File: src/rtl/vga_output_stage.sv
// vga_output_stage: two-stage VGA output pipeline.
// Reduces each RGB channel to W_OUT bits, blanks colour outside the active
// area, keeps sync aligned with colour, and monitors the number of hsync
// pulses per frame with a sticky failure flag.
// Optional build macro: VGA_OUTPUT_STAGE_DITHER_EN selects 4x4 ordered (Bayer)
// dithering instead of the OR-reduction rule for channels that lose bits.

// Per-channel width reduction; purely combinational.
module vga_channel_reduce #(
    parameter int W_IN  = 5,
    parameter int W_OUT = 2
) (
    input  logic [W_IN-1:0]  i_value,
`ifdef VGA_OUTPUT_STAGE_DITHER_EN
    input  logic [1:0]       i_hposLow,
    input  logic [1:0]       i_vposLow,
`endif
    output logic [W_OUT-1:0] o_value
);
    localparam int D = W_IN - W_OUT;

    generate
        if (D == 0) begin : g_pass
            assign o_value = i_value;
        end
`ifdef VGA_OUTPUT_STAGE_DITHER_EN
        else begin : g_dither
            logic [3:0]    w_threshold;
            logic [W_IN:0] w_scaled;
            logic [W_IN:0] w_sum;

            // Bayer threshold lookup indexed by {row, column} of the pixel
            always_comb begin
                w_threshold = 4'd0;
                case ({i_vposLow, i_hposLow})
                    4'h0: w_threshold = 4'd0;
                    4'h1: w_threshold = 4'd8;
                    4'h2: w_threshold = 4'd2;
                    4'h3: w_threshold = 4'd10;
                    4'h4: w_threshold = 4'd12;
                    4'h5: w_threshold = 4'd4;
                    4'h6: w_threshold = 4'd14;
                    4'h7: w_threshold = 4'd6;
                    4'h8: w_threshold = 4'd3;
                    4'h9: w_threshold = 4'd11;
                    4'hA: w_threshold = 4'd1;
                    4'hB: w_threshold = 4'd9;
                    4'hC: w_threshold = 4'd15;
                    4'hD: w_threshold = 4'd7;
                    4'hE: w_threshold = 4'd13;
                    default: w_threshold = 4'd5;
                endcase
            end

            // Scale the 4-bit threshold to span exactly the dropped bits
            if (D >= 4) begin : g_up
                assign w_scaled = (W_IN+1)'(w_threshold) << (D - 4);
            end else begin : g_down
                assign w_scaled = (W_IN+1)'(w_threshold >> (4 - D));
            end

            assign w_sum   = {1'b0, i_value} + w_scaled;
            assign o_value = w_sum[W_IN] ? {W_OUT{1'b1}} : w_sum[W_IN-1:D];
        end
`else
        else if (W_OUT == 1) begin : g_single
            assign o_value = |i_value;
        end else begin : g_or
            assign o_value = {i_value[W_IN-1 -: W_OUT-1], |i_value[D:0]};
        end
`endif
    endgenerate
endmodule

module vga_output_stage #(
    parameter int W_R_IN          = 5,
    parameter int W_G_IN          = 6,
    parameter int W_B_IN          = 5,
    parameter int W_OUT           = 2,
    parameter int W_POS           = 10,
    parameter int LINES_PER_FRAME = 525,
    parameter bit SYNC_ACTIVE_LOW = 1'b1
) (
    input  logic              clock,
    input  logic              reset,
    input  logic              in_hsync,
    input  logic              in_vsync,
    input  logic              in_display_on,
    input  logic [W_POS-1:0]  hpos,
    input  logic [W_POS-1:0]  vpos,
    input  logic [W_R_IN-1:0] red,
    input  logic [W_G_IN-1:0] green,
    input  logic [W_B_IN-1:0] blue,
    output logic              vga_hsync,
    output logic              vga_vsync,
    output logic [W_OUT-1:0]  vga_red,
    output logic [W_OUT-1:0]  vga_green,
    output logic [W_OUT-1:0]  vga_blue,
    output logic              frame_start,
    output logic              sticky_failure
);
    localparam logic SYNC_IDLE   = SYNC_ACTIVE_LOW ? 1'b1 : 1'b0;
    localparam logic SYNC_ACTIVE = ~SYNC_IDLE;
    // One spare bit above the expected count so saturation never aliases it
    localparam int   CNT_W       = $clog2(LINES_PER_FRAME + 1) + 1;

    typedef enum logic {
        WAIT_FRAME,
        COUNT
    } monitorState_t;

    logic              r_hsync1;
    logic              r_vsync1;
    logic              r_displayOn1;
    logic [W_R_IN-1:0] r_red1;
    logic [W_G_IN-1:0] r_green1;
    logic [W_B_IN-1:0] r_blue1;

    logic [W_OUT-1:0]  w_redReduced;
    logic [W_OUT-1:0]  w_greenReduced;
    logic [W_OUT-1:0]  w_blueReduced;

    logic              w_hsyncEdge;
    logic              w_vsyncEdge;
    logic [CNT_W-1:0]  w_countNext;
    logic [CNT_W-1:0]  w_closingCount;

    monitorState_t     r_state;
    logic [CNT_W-1:0]  r_lineCount;

`ifdef VGA_OUTPUT_STAGE_DITHER_EN
    logic [1:0]        r_hposLow1;
    logic [1:0]        r_vposLow1;
    logic              w_unusedPos;

    assign w_unusedPos = ^{hpos[W_POS-1:2], vpos[W_POS-1:2]};

    // Stage 1 position capture; only the low bits feed the dither matrix
    always_ff @(posedge clock) begin
        if (reset) begin
            r_hposLow1 <= 2'd0;
            r_vposLow1 <= 2'd0;
        end else begin
            r_hposLow1 <= hpos[1:0];
            r_vposLow1 <= vpos[1:0];
        end
    end

    vga_channel_reduce #(.W_IN(W_R_IN), .W_OUT(W_OUT)) u_reduceRed (
        .i_value(r_red1), .i_hposLow(r_hposLow1), .i_vposLow(r_vposLow1), .o_value(w_redReduced));
    vga_channel_reduce #(.W_IN(W_G_IN), .W_OUT(W_OUT)) u_reduceGreen (
        .i_value(r_green1), .i_hposLow(r_hposLow1), .i_vposLow(r_vposLow1), .o_value(w_greenReduced));
    vga_channel_reduce #(.W_IN(W_B_IN), .W_OUT(W_OUT)) u_reduceBlue (
        .i_value(r_blue1), .i_hposLow(r_hposLow1), .i_vposLow(r_vposLow1), .o_value(w_blueReduced));
`else
    logic w_unusedPos;

    assign w_unusedPos = ^{hpos, vpos};

    vga_channel_reduce #(.W_IN(W_R_IN), .W_OUT(W_OUT)) u_reduceRed (
        .i_value(r_red1), .o_value(w_redReduced));
    vga_channel_reduce #(.W_IN(W_G_IN), .W_OUT(W_OUT)) u_reduceGreen (
        .i_value(r_green1), .o_value(w_greenReduced));
    vga_channel_reduce #(.W_IN(W_B_IN), .W_OUT(W_OUT)) u_reduceBlue (
        .i_value(r_blue1), .o_value(w_blueReduced));
`endif

    // Stage 1: register every input so all paths share the same latency
    always_ff @(posedge clock) begin
        if (reset) begin
            r_hsync1     <= SYNC_IDLE;
            r_vsync1     <= SYNC_IDLE;
            r_displayOn1 <= 1'b0;
            r_red1       <= '0;
            r_green1     <= '0;
            r_blue1      <= '0;
        end else begin
            r_hsync1     <= in_hsync;
            r_vsync1     <= in_vsync;
            r_displayOn1 <= in_display_on;
            r_red1       <= red;
            r_green1     <= green;
            r_blue1      <= blue;
        end
    end

    // Active edges: stage-1 value is active while the stage-2 copy is not yet
    assign w_hsyncEdge = (r_hsync1 == SYNC_ACTIVE) && (vga_hsync != SYNC_ACTIVE);
    assign w_vsyncEdge = (r_vsync1 == SYNC_ACTIVE) && (vga_vsync != SYNC_ACTIVE);

    // Stage 2: blanked reduced colour, delayed syncs and the frame marker
    always_ff @(posedge clock) begin
        if (reset) begin
            vga_hsync   <= SYNC_IDLE;
            vga_vsync   <= SYNC_IDLE;
            vga_red     <= '0;
            vga_green   <= '0;
            vga_blue    <= '0;
            frame_start <= 1'b0;
        end else begin
            vga_hsync   <= r_hsync1;
            vga_vsync   <= r_vsync1;
            vga_red     <= r_displayOn1 ? w_redReduced   : '0;
            vga_green   <= r_displayOn1 ? w_greenReduced : '0;
            vga_blue    <= r_displayOn1 ? w_blueReduced  : '0;
            frame_start <= w_vsyncEdge;
        end
    end

    // A coincident hsync edge belongs to the frame that the vsync edge closes
    assign w_countNext    = (r_lineCount == {CNT_W{1'b1}}) ? r_lineCount : r_lineCount + 1'b1;
    assign w_closingCount = w_hsyncEdge ? w_countNext : r_lineCount;

    // Line-count monitor; the first frame after reset is only used to align
    always_ff @(posedge clock) begin
        if (reset) begin
            r_state        <= WAIT_FRAME;
            r_lineCount    <= '0;
            sticky_failure <= 1'b0;
        end else begin
            case (r_state)
                WAIT_FRAME: begin
                    if (w_vsyncEdge) begin
                        r_lineCount <= '0;
                        r_state     <= COUNT;
                    end
                end
                default: begin
                    if (w_vsyncEdge) begin
                        if (w_closingCount != CNT_W'(LINES_PER_FRAME)) begin
                            sticky_failure <= 1'b1;
                        end
                        r_lineCount <= '0;
                    end else if (w_hsyncEdge) begin
                        r_lineCount <= w_countNext;
                    end
                end
            endcase
        end
    end
endmodule

File: config.mk
export PLATFORM = ihp-sg13g2
export DESIGN_NAME = vga_output_stage
export DESIGN_NICKNAME = d
export VERILOG_FILES = /design/src/rtl/vga_output_stage.sv
export SDC_FILE = /design/constraint.sdc
export NUM_CORES = 1
export LEC_CHECK = 0
export ABC_AREA = 0
export BUFFER_PORTS_ARGS = -buffer_cell sg13g2_buf_2
export CORE_MARGIN = 35
export CORE_UTILIZATION = 51
export DETAILED_ROUTE_END_ITERATION = 12
export PLACE_DENSITY_LB_ADDON = 0.1
export SLEW_MARGIN = 10
export SYNTH_ARGS = -nofsm -noshare
export SYNTH_HDL_FRONTEND = slang
export SYNTH_HIERARCHICAL = 1
export SYNTH_SLANG_ARGS = --single-unit
File: constraint.sdc
create_clock -name clock -period 1.2 [get_ports clock]
set_input_delay 0.12 -clock clock [delete_from_list [all_inputs] [get_ports clock]]
set_output_delay 0.12 -clock clock [all_outputs]
set_load 0.02 [all_outputs]
==> run metrics, run 1 <==
outcome completed; initial core utilization 0.552; top layer reached by signal wires Metal4; core area 5550 µm²; unrepaired setup endpoints after global routing false; routed vias 1133; Overall Global Routing Usage 0.0323; gr ovfl total 0; combinational family with the most area after synthesis simple AND/OR/NAND/NOR gates; crit path launch type flop; Setup crit end r_lineCount[0]; gpl congestion 0.517; xor and xnor area share after synthesis 0.00474; max_cap viols 0; clk sink count 41; CP arrival 1.14 ns; root buf cell buf_4; min Tclk post-route 1.05 ns; Max Fclk 952 MHz; DRT Pass-1 Iters 2; vias per std cell 4.88; Max Slew Vio Count 0; Net Sw Power 0.000372 W; ANT nets after route 0; Cell variety after synth 29; largest net degree at the start of global routing 9; cell-internal power 0.00222 W; CTS-repair resized insts 0; Die H 148 µm; top-count cell post-synth dfrbpq_1; RR Startpoint r_lineCount[4]; area leader, netlist dfrbpq_1; Seq/Total Area, Yosys 0.655; die width 148 µm; Compound-Gate Fraction of Synth Area 0.0533; top-level port count 51; critical path type reg -> reg; average cell area after synthesis 20.7 µm²; Lkg Pwr 127 nW; share of post-route cells with drive strength above 1 0.211; sw frac 0.143; Pwr Density 683 nW/µm²; H-tree depth 3; layout overhead on the synthesized area 23.9%; Starting DRT DRC Count 40; Yosys warnings 6; critical path fanouts, max 7; CTS tree built; Hold WS 0.0445 ns; max-fanout violation count 0; capturing point of the worst reg2reg path r_lineCount[0]; top post-synthesis cells by count 41 x dfrbpq_1, 23 x nor2b_1, 14 x a21oi_1; vias in the first global route 1185; start point of the worst hold path green[1]; Detailed Route WL 4970 µm; CP Capture Type flop; skew final 0.00317 ns; Clock Power Share 0.232; wire length on Metal4 44 µm; nets 268; die footprint 21800 µm²; residual DRC count 0; Post-CTS Hold Fix Bufs 0; row count 19; wire per inst 21.4 µm; Period Utilization, post-route 0.875; R2R depth 4; Mapped Cells 148; Clk pin slew, worst setup/hold paths 0.04 ns; Worst Tran Pin Value 0.267 ns; Worst Hold Class in -> reg; Gate power share 0.040; number of CTS-inserted buffers 9; clock latency on the worst-skew pair 0.22 ns; final core utilization 0.684; Tapcells 0; WP data required 1.29 ns; Max Root-Sink Buffers 2; Synth Register Bits 41; Fin. Hold Viols 0; max_slew headroom 0.894; Metal3 wire len 2180 µm; setup_tns 0 ns; Sequential Power Share 0.728; final setup vio count 0; initial antenna violation count 0; top_reg_cell synth dfrbpq_1; first-pass GRT wire length 7600 µm; PortBufs 30; maximum VDD drop 6.04 mV; Worst setup startpoint r_lineCount[4]; Metal2 Wirelength 2750 µm; Synth top area share 0.655; antenna cells 0; Cell Area, Synth 3060 µm²; hpwl dp 3900 µm; multiplexer share of the synthesized area 0.00592; synth top area cells dfrbpq_1 66%, nor2b_1 6.8%, a21oi_1 4.1%; post-synthesis simple-gate area fraction 0.259; R2R setup slack 0.15 ns
sequential cells by signal, indices dropped and copies added (netlist names), 2 cells and up:
signal,count
vga_green,2
vga_red,2
r_green1,6
vga_blue,2
r_red1,5
r_blue1,5
r_lineCount,11
worst min-delay path by stage:
stage / endpoint / slack (ns) / cells past startpoint
after floorplan: r_blue1[0] / 0.21 / 1
after global placement: vga_red[1] / 0.24 / 1
after detailed placement: vga_blue[1] / 0.25 / 1
after CTS: r_green1[3] / 0.03 / 2
after global routing: r_red1[3] / 0.03 / 2
final: r_green1[1] / 0.04 / 2
critical path: stages (launching register included):
cell,delay [ns]
dfrbpq_1,0.25
and4_1,0.22
and4_2,0.25
a21oi_1,0.10
nor3_1,0.10
power groups by stage:
| stage | clock network [W] | logic, W | registers (W) |
|---|---|---|---|
| 5_1_grt | 0.000671 | 0.000117 | 0.00189 |
| 6_report | 0.000601 | 0.000104 | 0.00189 |
| 3_5_place_dp | 0 | 0.000104 | 0.00191 |
| 4_1_cts | 0.000619 | 0.000104 | 0.00189 |
| 3_3_place_gp | 0 | 0.000101 | 0.00191 |
| 2_1_floorplan | 0 | 0.0000609 | 0.00191 |
layer usage:
| layer | GRT usage | vias to the layer above |
|---|---|---|
| Metal1 | - | 658 |
| Metal5 | 0 | - |
| Metal2 | 0.0805 | 471 |
| Metal3 | 0.0515 | 4 |
| Metal4 | 0 | 0 |
per-stage QoR:
| stage | total power [W] | cell area [µm²] | std cells | worst slack [ns] |
|---|---|---|---|---|
| after floorplan | 0.00197 | 3350 | 188 | 0.182 |
| after global placement | 0.00201 | 3610 | 215 | 0.116 |
| after detailed placement | 0.00201 | 3610 | 215 | 0.0760 |
| after CTS | 0.00261 | 3770 | 231 | 0.0727 |
| after global routing | 0.00268 | 3800 | 232 | 0.101 |
| final | 0.00259 | 3800 | 232 | 0.150 |
logic make-up after synthesis:
logic type,Yosys count
compound gates,18
simple gates,77
flops,41
xor+xnor,1
mux,1
buf+inv,9
other cells,1
timing repair:
item,CTS,global route
setup buffers,0,1
endpoints found under the hold margin,0,0
endpoints found under the setup margin,0,3
cell type report:
| type | count | area, µm² |
|---|---|---|
| clock buffer | 9 | 131 |
| multi-input combinational | 97 | 989 |
| inverter | 3 | 16.3 |
| timing repair buffer | 34 | 318 |
| sequential | 41 | 2010 |
| fill | 271 | 1750 |
| tie | 41 | 298 |
| clock inverter | 7 | 38.1 |
placed cells by master, fill, tap and decap left out, drive strengths merged:
master,Yosys,routed
and4,6,6
nand3b,1,1
xnor2,1,1
inv,3,10
tiehi,1,41
nor4,4,4
a21oi,14,14
mux2,1,1
o21ai,4,4
nor3,7,7
nor2,3,3
and2,10,10
or2,6,6
nand4,1,1
nor2b,24,24
or4,2,2
dfrbpq,41,41
nand2,5,5
or3,1,1
nand2b,3,3
buf,6,43
nand3,3,3
and3,1,1
Note: power is estimated with default switching activity, not from simulation.
==> run 2, diff against run 1 <==
--- a/config.mk
+++ b/config.mk
@@ -8,7 +8,7 @@
 export ABC_AREA = 0
 export BUFFER_PORTS_ARGS = -buffer_cell sg13g2_buf_2
 export CORE_MARGIN = 35
-export CORE_UTILIZATION = 51
+export CORE_UTILIZATION = 46
 export DETAILED_ROUTE_END_ITERATION = 12
 export PLACE_DENSITY_LB_ADDON = 0.1
 export SLEW_MARGIN = 10
==> constraint.sdc (replaced) <==
create_clock -name clock -period 0.94 [get_ports clock]
set_input_delay 0.094 -clock clock [delete_from_list [all_inputs] [get_ports clock]]
set_output_delay 0.094 -clock clock [all_outputs]
set_load 0.02 [all_outputs]
==> run 2 against run 1 <==
- the flow now finishes with violations (negative setup slack)
- worst setup slack worse by 0.19 ns
- clock power is 25% higher
- highest routed layer unchanged
- sequential cell count stayed put
- hold slack worse by 0.024 ns
- utilization is 1.3 points lower
- critical endpoint is now r_lineCount[7]
- sequential share of layout area is 4.0 points lower
- die area is 5.6% higher
- largest cell class unchanged
==> run metrics, run 2 (synthesis results as in run 1) <==
ANT nets after route 0 (unchanged); filler cell count 308 (was 271); core area 6130 µm² (was 5550 µm²); largest net degree at the start of global routing 9 (unchanged); antenna cells 0 (unchanged); Lkg Pwr 146 nW (was 127 nW); vias per std cell 4.62 (was 4.88); failing checks negative setup slack; unrepaired setup endpoints after global routing true (was false); DRT Pass-1 Iters 4 (was 2); max_slew headroom 0.905 (was 0.894); Worst Tran Pin Value 0.237 ns (was 0.267 ns); gr ovfl total 0 (unchanged); Largest Register r_lineCount (unchanged); row count 20 (was 19); start point of the worst hold path blue[1] (was green[1]); clk sink count 41 (unchanged); top-level port count 51 (unchanged); critical path fanouts, max 3 (was 7); maximum VDD drop 5.43 mV (was 6.04 mV); H-tree depth 3 (unchanged); RR Startpoint r_lineCount[2] (was r_lineCount[4]); gpl congestion 0.502 (was 0.517); Final Power 0.00333 W (was 0.00259 W); max_cap viols 0 (unchanged); first-pass GRT wire length 8140 µm (was 7600 µm); R2R setup slack -0.04 ns (was 0.15 ns); CP arrival 1.08 ns (was 1.14 ns); residual DRC count 0 (unchanged); wire length on Metal4 91 µm (was 44 µm); number of CTS-inserted buffers 9 (unchanged); Max Fclk 1020 MHz (was 952 MHz); Pwr Density 808 nW/µm² (was 683 nW/µm²); most common cell after layout, fill and taps aside tiehi; CTS tree built (unchanged); Hold WS 0.0208 ns (was 0.0445 ns); Clk pin slew, worst setup/hold paths 0.04 ns (about the same); Metal2 Wirelength 3100 µm (was 2750 µm); vias in the first global route 1238 (was 1185); critical path type reg -> reg (unchanged); Worst Hold Class in -> reg (unchanged); layout overhead on the synthesized area 34.4% (was 23.9%); nets 297 (was 268); wire per inst 20.5 µm (was 21.4 µm); min Tclk post-route 0.980 ns (was 1.05 ns); max-fanout violation count 0 (unchanged); Die H 152 µm (was 148 µm); final setup vio count 8 (was 0); Max Slew Vio Count 0 (unchanged); routed vias 1207 (was 1133); skew final 0.00390 ns (was 0.00317 ns); Max Root-Sink Buffers 2 (unchanged); Starting DRT DRC Count 80 (was 40); Worst Hold End r_blue1[1] (was r_green1[1]); PortBufs 30 (unchanged); initial core utilization 0.500 (was 0.552); final core utilization 0.672 (was 0.684); hpwl dp 4230 µm (was 3900 µm); Fin. Hold Viols 0 (unchanged); CP Capture Type flop (unchanged); Setup WS post-layout -0.0403 ns (was 0.150 ns); die width 152 µm (was 148 µm); max reg flops 11 (unchanged); initial antenna violation count 0 (unchanged); R2R depth 5 (was 4); clock latency on the worst-skew pair 0.22 ns (about the same); WP data required 1.04 ns (was 1.29 ns); crit path launch type flop (unchanged); outcome complete, but fails checks (was completed); Tapcells 0 (unchanged); Overall Global Routing Usage 0.0320 (was 0.0323); hold-critical path depth 2 (unchanged); Detailed Route WL 5340 µm (was 4970 µm); Period Utilization, post-route 1.04 (was 0.875); biggest regs r_lineCount x11, r_green1 x6 (unchanged); share of post-route cells with drive strength above 1 0.245 (was 0.211); die footprint 23000 µm² (was 21800 µm²); capturing point of the worst reg2reg path r_lineCount[7] (was r_lineCount[0]); most frequent cells in the layout 41 x tiehi, 38 x dfrbpq_1, 35 x buf_2 (was 41 x dfrbpq_1, 41 x tiehi, 30 x buf_2); Metal3 wire len 2150 µm (was 2180 µm); root buf cell buf_4 (unchanged)
[run 2: final cells by class]
cell class | count | area [µm²] | area share
timing repair buffer | 63 | 601 | 0.146
multi-input combinational | 97 | 1020 | 0.248
tie | 41 | 298 | 0.0722
sequential | 41 | 2010 | 0.489
clock buffer | 9 | 131 | 0.0317
inverter | 3 | 16.3 | 0.00396
clock inverter | 7 | 38.1 | 0.00925
[run 2: per-stage QoR]
step | setup WS, ns | TNS [ns] | instance area, µm² | cells
2_1_floorplan | -0.00880 | -0.0209 | 3360 | 188
3_3_place_gp | -0.0364 | -0.0882 | 3760 | 234
3_5_place_dp | -0.0936 | -0.267 | 3760 | 234
4_1_cts | -0.0280 | -0.132 | 3960 | 252
5_1_grt | -0.127 | -0.931 | 4120 | 261
6_report | -0.0403 | -0.162 | 4120 | 261
[run 2: how the worst max path moves through the flow]
stage	from	end	slack, ns	cells after the start
final	r_lineCount[2]	r_lineCount[7]	-0.04	5
after global routing	r_hsync1	r_lineCount[7]	-0.13	5
after CTS	r_hsync1	r_lineCount[10]	-0.03	6
after detailed placement	r_hsync1	r_lineCount[6]	-0.09	5
after global placement	r_hsync1	r_lineCount[6]	-0.04	5
after floorplan	vga_hsync	r_lineCount[8]	-0.009	4
[run 2: routing by layer]
metal | track usage | part of all wire | vias up
Metal4 | 0 | 0.017 | 0
Metal2 | 0.0831 | 0.58 | 472
Metal5 | 0 | 0 | -
Metal1 | - | - | 719
Metal3 | 0.0487 | 0.40 | 16
[run 2: worst max-delay path: stages (launching register included)]
cell and delay (ns):
dfrbpq_1 0.20, nand3_1 0.12, buf_1 0.10, nor4_2 0.18, nand2_1 0.11, mux2_1 0.15
[run 2: power by group]
| part | internal, W | switching (W) | total, W |
|---|---|---|---|
| Clock | 0.000373 | 0.000380 | 0.000754 |
| Sequential | 0.00240 | 0.0000110 | 0.00241 |
| Combinational | 0.0000889 | 0.0000764 | 0.000165 |
| Total | 0.00286 | 0.000468 | 0.00333 |
[run 2: repair_timing]
item                       CTS  global route
setup buffers                2             2
hold buffers                 0             7
resized for setup            5             9
pin swaps                    4             5
setup endpoints to repair    8            12
hold endpoints to repair     0             7
